File: src/rtl/board_ctrl_pkg.sv
// board_ctrl_pkg: display mode encodings and width helper shared by the board front-end
package board_ctrl_pkg;
  typedef enum logic [1:0] {
    MODE_STATUS = 2'd0,
    MODE_RESULT = 2'd1,
    MODE_HEART  = 2'd2,
    MODE_BAD    = 2'd3
  } mode_t;
  function automatic int clog2_min1(input int v);
    return (v > 1) ? $clog2(v) : 1;
  endfunction
endpackage

File: src/rtl/btn_debounce.sv
// btn_debounce: synchroniser chain, counter debounce and registered rise pulse for one button
module btn_debounce
  import board_ctrl_pkg::*;
#(
  parameter int SYNC_STAGES     = 2,
  parameter int DEBOUNCE_CYCLES = 125000
) (
  input  logic clk,
  input  logic rst,
  input  logic btn_in,
  output logic level,
  output logic rise
);
  localparam int CW = clog2_min1(DEBOUNCE_CYCLES);
  logic [SYNC_STAGES-1:0] sync_q;
  logic [CW-1:0] cnt;
  logic sync, flip;
  assign sync = sync_q[SYNC_STAGES-1];
  assign flip = (sync != level) && (cnt == CW'(DEBOUNCE_CYCLES - 1));
  always_ff @(posedge clk) begin
    if (rst) begin
      sync_q <= '0;
      cnt    <= '0;
      level  <= 1'b0;
      rise   <= 1'b0;
    end else begin
      sync_q <= {sync_q[SYNC_STAGES-2:0], btn_in};
      cnt    <= (sync == level || flip) ? '0 : cnt + 1'b1;
      level  <= flip ? sync : level;
      rise   <= flip & sync;
    end
  end
endmodule

File: src/rtl/board_ctrl_panel.sv
// board_ctrl_panel: debounced buttons, mode FSM and paged LED display engine
module board_ctrl_panel
  import board_ctrl_pkg::*;
#(
  parameter int N_BTN           = 4,
  parameter int SYNC_STAGES     = 2,
  parameter int DEBOUNCE_CYCLES = 125000,
  parameter int MODE_BTN        = 3,
  parameter int N_MACS          = 4,
  parameter int ACC_W           = 16,
  parameter int N_LED           = 4,
  parameter int PAGE_CYCLES     = 62500000
) (
  input  logic                    clk,
  input  logic                    rst,
  input  logic [N_BTN-1:0]        btn_in,
  output logic [N_BTN-1:0]        btn_level,
  output logic [N_BTN-1:0]        btn_rise,
  input  logic                    busy,
  input  logic [N_MACS-1:0]       valid_in,
  input  logic [N_MACS*ACC_W-1:0] acc_flat,
  output logic [1:0]              mode,
  output logic [N_LED-1:0]        led
);
  localparam int SLICES = ACC_W / N_LED;
  localparam int PW     = clog2_min1(PAGE_CYCLES);
  localparam int CHW    = clog2_min1(N_MACS);
  localparam int SW     = clog2_min1(SLICES);
  mode_t mode_q, mode_d;
  logic [PW-1:0] page_cnt;
  logic [CHW-1:0] ch, next_ch;
  logic [SW-1:0] slice;
  logic heart, page_tick, mode_chg, last_slice;
  logic [N_LED-1:0] led_d;
  logic [N_LED+N_MACS-1:0] vext;
  logic unused_vext;
  genvar i;
  generate
    for (i = 0; i < N_BTN; i++) begin : g_btn
      btn_debounce #(
        .SYNC_STAGES    (SYNC_STAGES),
        .DEBOUNCE_CYCLES(DEBOUNCE_CYCLES)
      ) u_db (
        .clk   (clk),
        .rst   (rst),
        .btn_in(btn_in[i]),
        .level (btn_level[i]),
        .rise  (btn_rise[i])
      );
    end
  endgenerate
  assign mode        = mode_q;
  assign page_tick   = page_cnt == PW'(PAGE_CYCLES - 1);
  assign last_slice  = slice == SW'(SLICES - 1);
  assign next_ch     = (ch == CHW'(N_MACS - 1)) ? '0 : ch + 1'b1;
  assign vext        = {{N_LED{1'b0}}, valid_in};
  assign unused_vext = ^vext;
  always_comb begin
    mode_d = mode_q;
    if (mode_q == MODE_BAD)
      mode_d = MODE_STATUS;
    else if (btn_rise[MODE_BTN])
      mode_d = (mode_q == MODE_STATUS) ? MODE_RESULT :
               (mode_q == MODE_RESULT) ? MODE_HEART : MODE_STATUS;
    mode_chg = mode_d != mode_q;
    led_d = (mode_q == MODE_RESULT) ? acc_flat[ch*ACC_W + slice*N_LED +: N_LED] :
            (mode_q == MODE_HEART)  ? {(N_LED-1)'(ch), heart} :
                                      {busy, vext[N_LED-2:0]};
  end
  always_ff @(posedge clk) begin
    if (rst) begin
      mode_q   <= MODE_STATUS;
      page_cnt <= '0;
      ch       <= '0;
      slice    <= '0;
      heart    <= 1'b0;
      led      <= '0;
    end else begin
      mode_q <= mode_d;
      led    <= led_d;
      if (mode_chg) begin
        page_cnt <= '0;
        ch       <= '0;
        slice    <= '0;
        heart    <= 1'b0;
      end else begin
        page_cnt <= page_tick ? '0 : page_cnt + 1'b1;
        if (page_tick && mode_q == MODE_RESULT) begin
          slice <= last_slice ? '0 : slice + 1'b1;
          if (last_slice) ch <= next_ch;
        end
        if (page_tick && mode_q == MODE_HEART) begin
          heart <= ~heart;
          if (heart) ch <= next_ch;
        end
      end
    end
  end
endmodule

File: config.mk
export PLATFORM = ihp-sg13g2
export DESIGN_NAME = board_ctrl_panel
export DESIGN_NICKNAME = d
export VERILOG_FILES = /design/src/rtl/board_ctrl_pkg.sv /design/src/rtl/btn_debounce.sv /design/src/rtl/board_ctrl_panel.sv
export SDC_FILE = /design/constraint.sdc
export NUM_CORES = 1
export LEC_CHECK = 0
export ABC_AREA = 1
export BUFFER_PORTS_ARGS = -buffer_cell sg13g2_buf_2
export CORE_MARGIN = 17
export CORE_UTILIZATION = 62
export CTS_CLUSTER_SIZE = 7
export DETAILED_ROUTE_END_ITERATION = 10
export PLACE_DENSITY = 0.86
export RECOVER_POWER = 25
export SETUP_SLACK_MARGIN = 0.5
export SLEW_MARGIN = 25
export SYNTH_ARGS = -nofsm -noshare
export SYNTH_HDL_FRONTEND = slang
export SYNTH_SLANG_ARGS = --single-unit
export TNS_END_PERCENT = 1
File: constraint.sdc
create_clock -name clk -period 3.7 [get_ports clk]
set_clock_uncertainty 0.2 [all_clocks]
set_input_delay 0.74 -clock clk [delete_from_list [all_inputs] [get_ports clk]]
set_output_delay 0.74 -clock clk [all_outputs]
set_load 0.02 [all_outputs]
; ---- After elaboration in Yosys (flattened, before gate mapping)
; Index checks and enable logic that the tools add are counted.
[op_classes]
addsub = 8
bitwise = 5
shift = 1
n_eq_ne = 19
muxes = 12
n_reduce_logical = 17
[ops]
columns = operator, count
row1 = $add A17 B1 Y17 const B, 4
row2 = $eq A17 B17 Y1 const B, 4
row3 = $shiftx A64 B8 Y4, 1
row4 = $add A26 B1 Y26 const B, 1
row5 = $eq A26 B26 Y1 const B, 1
row6 = $mux W2, 10
row7 = $reduce_or A2 Y1, 5
row8 = $eq A2 B2 Y1 const B, 4
row9 = $mux W4, 2
row10 = $add A6 B4 Y7, 1
row11 = $logic_and A1 B1 Y1, 6
row12 = $add A2 B1 Y2 const B, 2
row13 = $and A1 B1 Y1, 4
row14 = $eq A1 B1 Y1, 4
row15 = $logic_or A1 B1 Y1, 4
row16 = $ne A1 B1 Y1, 4
row17 = $reduce_or A3 Y1, 1
row18 = $eq A2 B1 Y1 const B, 1
row19 = $logic_not A2 Y1, 1
row20 = $ne A2 B2 Y1, 1
row21 = $not A1 Y1, 1
[word_totals]
in_bits = 75
out_inout_bits = 14
register_bits = 121
wordCells = 84

; ---- Depth between registers and ports, before layout
; Gate-level depths: netlist (run 1).
[depth]
depth_word = 7
ltp_mapped = 14
mapped_depth_nobuf = 14

; ---- Modules after synthesis
; A second synthesis (run 1) with hierarchy kept.
[hier_totals]
cells_unflattened = 744
hier_area_um2 = 11071.2
[modules_own_cells]
columns = module, instances, seq_area_each_um2, area_each_um2, cells_each
row1 = btn_debounce, 4, 1028.8, 1721.9, 106
row2 = board_ctrl_panel, 1, 1812.6, 4183.7, 320

; ---- Worst setup path before layout (run 1)
; OpenSTA, ideal clock, no wires.
[synth_path]
path_kind = in2reg
from = input port rst
to = register page_cnt[18]
required_ns = 3.369
setup_ns = 0.131
n_path_buf = 3
path_slack_ns = 1.815
cell_stages = 8
arrival_time_ns = 1.554
path_cell_list = buf_1 > nor2_1 > o21ai_1 > buf_1 > nor2_1 > inv_1 > buf_1 > nor3_1
[synth_between]
elab_chain_cells = 1
[synth_lines]
columns = item, line
row1 = "start, declared", board_ctrl_panel.sv:15  ; input logic rst,
row2 = $reduce_or A3 Y1 (no source line), n/a
row3 = "end signal, assigned", board_ctrl_panel.sv:87  ; page_cnt <= page_tick ? '0 : page_cnt + 1'b1;
row4 = "end, declared", board_ctrl_panel.sv:30  ; logic [PW-1:0] page_cnt;
; No other way between the ends.
; A chain may end at the register's enable or synchronous reset.

; ---- Worst setup path in the final report (run 1)
[layout_path]
from = register page_cnt[0]
to = register page_cnt[22]
[layout_between]
elab_chain_cells = 2
word_cells_on_any_way = 3
classes_between = add/sub: 1 / eq/ne: 1 / reduce/logical: 1
[layout_lines]
columns = item
row1 = branches (longest 2 deep; another with $add A26 B1 Y26)
; Several ways; the timed one is not identified.

==> results by group, run 1 <==
Global route
  • Vias in the first global route: about 5500
  • Largest net degree at the start of global routing: 17
  • First-pass GRT wire length: ~33000 um
  • Total GRT Usage: 0.09939
  • Total grt overflow: 0
  • Initial antenna violation count: 0

Power
  • Total power draw: approximately 2.9 mW
  • Leak: around 290 nW
  • Max VDD drop: approximately 2.2 mV
  • Pwr Density: 211.6 mW/mm2

Routing
  • Metal3 Wirelength: 7184 um
  • DRT Metal2 WL: about 12000 um
  • Top Metal Used: Metal4
  • 1st-pass router iterations: 4
  • Starting DRT DRC Count: 356
  • DR WL/cell: 20.14 um
  • Via density: roughly 5.4
  • Residual DRC count: 0
  • Metal4 routed WL: ~970 um
  • Total Wirelength: slightly above 20000 um
  • Post-route ant nets: 0
  • Vias: approximately 5400

Final layout
  • Antenna diodes: 0
  • Final Non-Filler Cells: about 1000
  • Util after Layout: 0.7958
  • Fraction of layout cells with a size suffix above 1: 0.1552
  • Commonest non-fill, non-tap cells in the layout: dfrbpq_1 (121), tiehi (121), nor2_1 (115)
  • Area grow syn2layout: 22.89%
  • Layout fillers: ~730
  • Net count, final: roughly 1100

Die
  • Initial Util: 0.6476
  • Core Box Area: roughly 0.017 mm2
  • N_taps: 0
  • Row count: 34
  • Die height: 167.8 um
  • Die footprint: between 0.02 and 0.03 mm2
  • Die Wd: 167.8 um
  • # IOs: 89

Clock network
  • CTS Buf Count: 49
  • Post-CTS Setup Bufs: 0
  • CTS root buf: buf_4
  • Worst-skew pair later-pin latency: 0.43 ns
  • H-tree depth: 5
  • CTS tree: built
  • Resized cells post-CTS: 0
  • Max Root-Sink Buffers: 3
  • Clock Sink Count: approximately 120
  • Hold-fix buffers, CTS: 0
  • Clk pin slew, worst setup/hold paths: about 0.040 ns

Worst setup path
  • Setup crit end kind: flip-flop
  • Critical path class: flip-flop to flip-flop
  • Worst path max stage delay: 0.21 ns
  • Slowest CP cell: dfrbpq_1
  • Required @ worst endpoint: about 3.8 ns
  • CP cell instances: nand3_1 -> nor3_2 -> inv_1 -> nor3_1 -> nand2_1 -> inv_1 -> nor2_1 -> inv_1 -> buf_1 -> buf_1 -> buf_1 -> nor3_1
  • Crit path DAT: between 2 and 2.5 ns
  • R2R Setup Slk: roughly 1.4 ns
  • CP Launch Type: flip-flop
  • Worst-path fanout max: 8

STA
  • Slew HR: 0.8677
  • Worst-margin pin slew: around 0.33 ns
  • RSZ-0062 raised after global routing: false
  • Period utilisation layout: 0.6110
  • Max-slew violations: 0
  • Setup TNS: 0 ns
  • Final hold vios: 0
  • Fin crit period: between 2 and 2.5 ns
  • FMAX: between 400 and 500 MHz
  • Final setup violation count: 0
  • Max-fanout violation count: 1
  • Fin Hold WS: around 0.066 ns

Placed design
  • Port Buffer Count: 87
  • # placed instances: between 900 and 1000
  • Dpl hpwl: around 16000 um
  • Routability Congestion: between 0.4 and 0.5

Outcome
  • Status: finished with violations
  • Failing checks: max-fanout violations

Synth
  • Post-synthesis xor/xnor area fraction: 0.01699
  • Register area share after synthesis: 0.5337
  • Post-synthesis sequential element count: between 100 and 150
  • Mapped cell area: 0.01111 mm2
  • Synthesized area per cell: roughly 15 um2
  • Main combinational cell family by area after synthesis: simple AND/OR/NAND/NOR gates
  • Multiplexer area fraction after synthesis: 0
  • Post-Synthesis Cells: 736
  • Yosys warns: 1
  • Post-synthesis cell type count: 27
  • Simple-Gate Fraction of Synth Area: 0.3392
  • Compound-cell area share of the yosys netlist: 0.04474

Run
  • Max_cap viols: 0

Worst hold path
  • HP Class: flip-flop to flip-flop
## state kept, by name, summed over array words and instances (netlist names)
name	cells
g_btn.u_db.cnt	68
g_btn.u_db.level	4
page_cnt	26
mode	2
heart	1
ch	2
led	4
g_btn.u_db.sync_q	8
g_btn.u_db.rise	4
slice	2
## stage by stage
step | instance area [um2] | setup slack (ns)
6_report | 13650 | 1.439
5_1_grt | 13650 | 1.195
4_1_cts | 13660 | 1.472
3_5_place_dp | 12770 | 1.286
3_3_place_gp | 12770 | 1.377
2_1_floorplan | 11980 | 1.815
## cells in the mapped netlist
cell / number / area (um2)
dfrbpq_1: 121 / 5928
nor2_1: 115 / 834.6
inv_1: 96 / 522.5
nor3_1: 93 / 843.7
nand2_1: 58 / 420.9
nand3_1: 54 / 489.9
nand2b_1: 37 / 335.7
a21oi_1: 31 / 281.2
buf_1: 27 / 196.0
nand4_1: 15 / 163.3
nor2b_1: 13 / 117.9
nor4_1: 11 / 119.8
nor3_2: 9 / 147.0
o21ai_1: 9 / 81.65
xnor2_1: 8 / 116.1
nor2b_2: 7 / 88.91
a22oi_1: 6 / 65.09
xor2_1: 5 / 72.58
and3_1: 4 / 50.80
nand2_2: 4 / 43.55
a221oi_1: 3 / 43.55
nor4_2: 3 / 65.32
a21o_1: 2 / 25.40
and2_1: 2 / 18.14
and4_1: 1 / 14.52
nand3b_1: 1 / 12.70
tiehi: 1 / 7.258
## power by group
group	total, mW	switching, mW	internal [mW]
logic	0.0759	0.0412	0.0345
registers	1.78	0.00291	1.78
clock network	1.03	0.385	0.646
## worst max-delay path: cells and delay by family, from the launching register on
family / cells / cell delay, ns
buffers and inverters: 6 / 0.91
AND/OR/NAND/NOR: 6 / 0.81
flip-flops: 1 / 0.21
## cell families after synthesis
logic type,after synthesis
simple gates,427
buf+inv,123
flops,121
compound gates,51
xor+xnor,13
other cells,1
## final cells by class
class | count | area [um2] | area share
tie | 121 | 878.2 | 0.06434
clock buffer | 49 | 856.4 | 0.06275
timing repair buffer | 114 | 983.4 | 0.07206
clock inverter | 7 | 38.10 | 0.002792
inverter | 96 | 522.5 | 0.03829
sequential | 121 | 5928 | 0.4343
multi-input combinational | 491 | 4442 | 0.3254
## per-layer routing
layer / vias to the layer above / global-route usage
Metal5: - / 0
Metal4: 0 / 0.003544
Metal3: 161 / 0.1282
Metal2: 2362 / 0.2856
Metal1: 2915 / -
## path summary, 6_finish.rpt
path / from / end / depth (start not counted)
setup reg to reg: page_cnt[0]$_SDFF_PP0_ / page_cnt[22]$_SDFF_PP0_ / 12
setup / recovery: page_cnt[0]$_SDFF_PP0_ / page_cnt[22]$_SDFF_PP0_ / 12
hold reg to reg: g_btn[0].u_db.sync_q[0]$_SDFF_PP0_ / g_btn[0].u_db.sync_q[1]$_SDFF_PP0_ / 1
hold / removal: g_btn[0].u_db.sync_q[0]$_SDFF_PP0_ / g_btn[0].u_db.sync_q[1]$_SDFF_PP0_ / 1
Note: power is estimated with default switching activity, not from simulation.
==> run 2: changes to the inputs <==
CORE_UTILIZATION = 52   (was 62)
PLACE_DENSITY = 0.77   (was 0.86)
clock period = 1.9 ns   (was 3.7 ns; I/O delays follow)
==> run 2 against run 1 <==
  * The flow still finishes with violations (max-fanout violations)
  * Die area rose by 15%
  * First-iteration DRC count decreased by 26%
  * Sequential share of layout area shrank 3.5 points
  * Via count is 1.4% higher
  * Total power rose by 150%
  * Combinational power up 110%
  * Utilization down 8.5 points
  * Setup slack worse by 1.3 ns
  * Routed wire length increased by 0.89%
  * Global-route usage decreased by 1.5 points
  * Critical path type unchanged
  * Largest power group unchanged
==> results by group, run 2 (synthesized netlist as in run 1, its figures left out) <==
Power
  • Internal power: 6.050 mW
  • Clk pwr share: 0.488
  • Seq pwr share: 0.490
  • Sw Share: 0.1483
  • Pwr Density: around 480 mW/mm2
  • Combinational power share: 0.022
  • Sw Pwr: between 1 and 1.5 mW
  • Max VDD drop: 7.966 mV
  • Leak: 462.8 nW

Worst setup path
  • CP cell instances: nand3_1 -> nor3_1 -> nand4_1 -> buf_2 -> nor3_2 -> nand4_1 -> nor3_2 -> nand3_1 -> nand2_1 -> nor2b_2
  • Worst path max stage delay: 0.19 ns
  • Reg2Reg Capture Point: page_cnt[25]$_SDFF_PP0_
  • Crit path DAT: 1.77 ns
  • Slowest CP cell: dfrbpq_2
  • Critical path class: flip-flop to flip-flop
  • Required @ worst endpoint: a little under 2 ns
  • Family with the most delay on the worst path: simple AND/OR/NAND/NOR gates
  • CP Launch Type: flip-flop
  • Setup crit end kind: flip-flop
  • Worst-path fanout max: 4
  • R2R Setup Slk: 0.18 ns
  • Worst Reg-to-Reg Cells: 10
  • R2r startpoint: page_cnt[0]$_SDFF_PP0_
  • Worst Path Buf+Inv: 1

Clock network
  • CTS tree: built
  • CTS root buf: buf_8
  • Clock Sink Count: 121
  • CTS Buf Count: 49
  • Worst-skew pair later-pin latency: 0.37 ns
  • H-tree depth: 5
  • Clk pin slew, worst setup/hold paths: about 0.02 ns
  • Max Root-Sink Buffers: 3

Final layout
  • Commonest non-fill, non-tap cell in the layout: tiehi
  • Commonest non-fill, non-tap cells in the layout: tiehi (121), dfrbpq_1 (118), nor2_1 (108)
  • Max reg flops: 68
  • Net count, final: approximately 1100
  • Fraction of layout cells with a size suffix above 1: 0.1675
  • Area grow syn2layout: 33.74%
  • Util after Layout: 0.7110
  • Antenna diodes: 0
  • Regs by FF count: g_btn.u_db.cnt: 68 flops, page_cnt: 26 flops, g_btn.u_db.sync_q: 8 flops
  • Biggest register: g_btn.u_db.cnt

STA
  • FMAX: a little under 600 MHz
  • RSZ-0062 raised after global routing: true
  • Max-slew violations: 0
  • Worst-margin pin slew: between 0.3 and 0.4 ns
  • Max-fanout violation count: 1
  • Final setup violation count: 0
  • Fin crit period: ~1.7 ns
  • Period utilisation layout: 0.9079
  • Setup TNS: 0 ns
  • Slew HR: 0.8676
  • Final hold vios: 0

Die
  • Die footprint: roughly 0.032 mm2
  • Row count: 38
  • Die height: about 180 um
  • Core Box Area: about 0.021 mm2
  • Die Wd: around 180 um
  • # IOs: slightly below 90
  • N_taps: 0
  • Initial Util: 0.5316

Placed design
  • Dpl hpwl: 14790 um
  • Port Buffer Count: slightly below 90
  • Routability Congestion: ~0.51

Routing
  • Post-route ant nets: 0
  • Residual DRC count: 0
  • 1st-pass router iterations: 4
  • Vias: 5515
  • Total Wirelength: between 20000 and 25000 um
  • Starting DRT DRC Count: between 200 and 300
  • DR WL/cell: between 15 and 20 um
  • Via density: 5.218

Global route
  • Vias in the first global route: between 5000 and 6000
  • Total GRT Usage: 0.08459
  • First-pass GRT wire length: between 30000 and 40000 um
  • Initial antenna violation count: 0
  • Largest net degree at the start of global routing: 17
  • Total grt overflow: 0

Outcome
  • Status: finished with violations
  • Failing checks: max-fanout violations

Worst hold path
  • Hold path cells: 3
  • Hold Crit Start: busy
  • HP Class: input port to flip-flop
  • Worst Hold End: led[3]$_SDFF_PP0_

Run
  • Max_cap viols: 0
run 2: per-layer routing:
layer / wire length [um] / global-route usage / vias up
Metal5: 0 / 0 / -
Metal3: 7575 / 0.1187 / 117
Metal4: 745 / 0.0005488 / 0
Metal1: - / - / 3034
Metal2: 11980 / 0.2331 / 2364
run 2: cell type report:
class / instances / area [um2]
fillers: 1008 / 6038
clock buffers: 49 / 1504
tie cells: 121 / 878.2
inverters: 96 / 526.2
multi-input cells: 491 / 4529
flip-flops and latches: 121 / 5933
clock inverters: 7 / 38.10
repair buffers: 172 / 1444
run 2: what timing repair did:
action / in CTS / in global routing
pin swaps: 12 / 13
setup buffers: 17 / 24
hold buffers: 4 / 0
setup endpoints to repair: 97 / 109
gates resized for setup: 15 / 14
endpoints found under the hold margin: 4 / 0
run 2: worst max-delay path by stage:
stage / slack [ns] / from / endpoint / depth (start not counted)
after global routing: 0.05 / page_cnt[0]$_SDFF_PP0_ / page_cnt[25]$_SDFF_PP0_ / 10
final: 0.18 / page_cnt[0]$_SDFF_PP0_ / page_cnt[25]$_SDFF_PP0_ / 10
after floorplan: 0.19 / page_cnt[0]$_SDFF_PP0_ / page_cnt[25]$_SDFF_PP0_ / 9
after CTS: 0.19 / page_cnt[1]$_SDFF_PP0_ / page_cnt[25]$_SDFF_PP0_ / 10
after detailed placement: 0.09 / g_btn[3].u_db.cnt[0]$_SDFF_PP0_ / g_btn[3].u_db.cnt[16]$_SDFF_PP0_ / 12
after global placement: 0.11 / g_btn[1].u_db.cnt[2]$_SDFF_PP0_ / g_btn[1].u_db.cnt[15]$_SDFF_PP0_ / 12
run 2: tightest hold or removal path, stage by stage:
cell     delay [ns]
buf_2          0.06
nand2_1        0.04
a21oi_1        0.08
run 2: per-stage QoR:
step	std cells	hold WS [ns]	cell area, um2	power, mW	worst slack, ns
global placement	956	0.04911	12880	3.648	0.1106
CTS	1033	0.03313	14660	7.126	0.1877
floorplan	856	0.04560	11980	3.578	0.1853
global route	1057	0.04108	14850	7.294	0.05462
detailed placement	956	0.05028	12880	3.649	0.08588
finish	1057	0.04090	14850	7.104	0.1751
run 2: power by group through the flow:
| stage | combinational [mW] | sequential (mW) | clock [mW] |
|---|---|---|---|
| 6_report | 0.156 | 3.48 | 3.47 |
| 5_1_grt | 0.177 | 3.48 | 3.64 |
| 4_1_cts | 0.150 | 3.48 | 3.49 |
| 3_5_place_dp | 0.144 | 3.51 | 0 |
| 3_3_place_gp | 0.144 | 3.50 | 0 |
| 2_1_floorplan | 0.0724 | 3.51 | 0 |
==> run 3: changes to the inputs <==
CELL_PAD_IN_SITES_DETAIL_PLACEMENT = 1   (was unset)
CELL_PAD_IN_SITES_GLOBAL_PLACEMENT = 1   (was unset)
CORE_UTILIZATION = 41   (was 52)
==> run 3 against run 2 <==
  * The run still ends with max-fanout violations unresolved
  * Non-clock buffer count decreased by 15
  * Fmax decreased by 1.2%
  * Via count decreased by 2.1%
==> results by group, run 3 (synthesized netlist as in run 1, its figures left out) <==
Routing
  • Vias: between 5000 and 6000
  • Post-route ant nets: 0
  • Residual DRC count: 0
  • Total Wirelength: roughly 23000 um
  • Starting DRT DRC Count: 167
  • DR WL/cell: roughly 22 um
  • 1st-pass router iterations: 4
  • Via density: just over 5

Worst setup path
  • Most Frequent Cell on Critical Path: nand2_1
  • CP cell instances: nand2_1 -> nor2b_2 -> nand2_1 -> nor2_2 -> nand2_2 -> nor4_2 -> nand2_1 -> nor2b_1 -> nand2_2 -> nor3_2 -> a21oi_1 -> nor3_1
  • CP Launch Type: flip-flop
  • R2R Setup Slk: around 0.15 ns
  • Slowest CP cell: dfrbpq_1
  • Setup crit end kind: flip-flop
  • Worst path max stage delay: around 0.20 ns
  • Crit path DAT: between 1.5 and 2 ns
  • Worst-path fanout max: 4
  • Critical path class: flip-flop to flip-flop
  • Required @ worst endpoint: between 1.5 and 2 ns

Final layout
  • Net count, final: 1112
  • Max reg flops: 68
  • Post-route cell area: between 0.01 and 0.015 mm2
  • Layout fillers: 1861
  • Util after Layout: 0.5516
  • Fraction of layout cells with a size suffix above 1: 0.1583
  • Commonest non-fill, non-tap cell in the layout: tiehi
  • Antenna diodes: 0
  • Regs by FF count: g_btn.u_db.cnt: 68 flops, page_cnt: 26 flops, g_btn.u_db.sync_q: 8 flops
  • Final Non-Filler Cells: roughly 1000
  • Biggest register: g_btn.u_db.cnt
  • Area grow syn2layout: 32.53%
  • Commonest non-fill, non-tap cells in the layout: tiehi (121), dfrbpq_1 (120), nor2_1 (110)

Global route
  • Initial antenna violation count: 0
  • Vias in the first global route: roughly 5700
  • Total grt overflow: 0
  • First-pass GRT wire length: roughly 36000 um
  • Total GRT Usage: 0.07824
  • Largest net degree at the start of global routing: 17

Outcome
  • Status: finished with violations
  • Failing checks: max-fanout violations

Power
  • Max VDD drop: ~12 mV
  • Leak: ~720 nW
  • Pwr Density: 483.4 mW/mm2

Placed design
  • Placement Setup Slack: around 0.058 ns
  • Routability Congestion: around 0.46
  • Port Buffer Count: 87
  • # placed instances: just under 1000
  • Area post-placement: approximately 0.013 mm2
  • Dpl hpwl: about 17000 um

Clock network
  • Clock Sink Count: roughly 120
  • CTS tree: built
  • Max Root-Sink Buffers: 3
  • CTS root buf: buf_8
  • H-tree depth: 5
  • CTS Buf Count: slightly below 50
  • Worst-skew pair later-pin latency: around 0.37 ns
  • Clk pin slew, worst setup/hold paths: around 0.02 ns

Die
  • Die footprint: a little under 0.04 mm2
  • Die Wd: about 200 um
  • Die height: about 200 um
  • N_taps: 0
  • Initial Util: 0.4162
  • Core Box Area: about 0.027 mm2
  • # IOs: approximately 90
  • Row count: 43

STA
  • Fin crit period: roughly 1.7 ns
  • Worst Setup Slack, final: ~0.15 ns
  • Final setup violation count: 0
  • FMAX: between 500 and 600 MHz
  • Worst-margin pin slew: roughly 0.27 ns
  • RSZ-0062 raised after global routing: true
  • Max-slew violations: 0
  • Final hold vios: 0
  • Period utilisation layout: 0.9193
  • Max-fanout violation count: 1
  • Slew HR: 0.8910

Worst hold path
  • HP Class: input port to flip-flop

Run
  • Max_cap viols: 0
run 3: stage by stage:
step	hold slack (ns)	setup TNS, ns	power, mW
floorplan	0.04560	0	3.578
global placement	0.05059	0	3.650
detailed placement	0.05316	0	3.653
CTS	0.02166	0	7.151
global route	0.03363	-0.1079	7.316
finish	0.04610	0	7.114
run 3: worst paths after layout:
| kind | start | endpoint | cells past startpoint |
|---|---|---|---|
| setup / recovery | g_btn[3].u_db.cnt[0]$_SDFF_PP0_ | g_btn[3].u_db.cnt[16]$_SDFF_PP0_ | 12 |
| hold / removal | valid_in[0] | led[0]$_SDFF_PP0_ | 3 |
| hold reg to reg | g_btn[0].u_db.sync_q[0]$_SDFF_PP0_ | g_btn[0].u_db.sync_q[1]$_SDFF_PP0_ | 1 |
| setup reg to reg | g_btn[3].u_db.cnt[0]$_SDFF_PP0_ | g_btn[3].u_db.cnt[16]$_SDFF_PP0_ | 12 |
run 3: area by class of cell:
cell class	count	area, um2	share of cell area
clock buffers	49	1504	0.1022
clock inverters	7	38.10	0.002589
inverters	96	522.5	0.03550
multi-input cells	491	4518	0.3070
flip-flops and latches	121	5929	0.4029
tie cells	121	878.2	0.05966
repair buffers	157	1328	0.09024
run 3: power breakdown:
part | switching [mW] | internal [mW]
Sequential | 0.00623 | 3.47
Clock | 0.977 | 2.50
Combinational | 0.0831 | 0.0729
Total | 1.07 | 6.05
run 3: timing repair:
item,CTS,global route
pin swaps,6,10
endpoints found under the setup margin,102,110
setup buffers,10,11
hold buffers,4,0
gates resized for setup,6,11
endpoints found under the hold margin,4,0
run 3: per-layer routing:
| layer | GRT usage | part of all wire | wire length (um) | up-vias |
|---|---|---|---|---|
| Metal2 | 0.2107 | 0.61 | 13930 | 2348 |
| Metal5 | 0 | 0.00013 | 3 | - |
| Metal4 | 0 | 0.0065 | 149 | 2 |
| Metal1 | - | - | - | 3009 |
| Metal3 | 0.1130 | 0.38 | 8710 | 41 |
run 3: worst max-delay path, delay by kind of cell, from the launching register on:
family,cells,cell delay [ns]
AO/OA/AOI/OAI,1,0.12
flip-flops,1,0.20
AND/OR/NAND/NOR,11,1.10
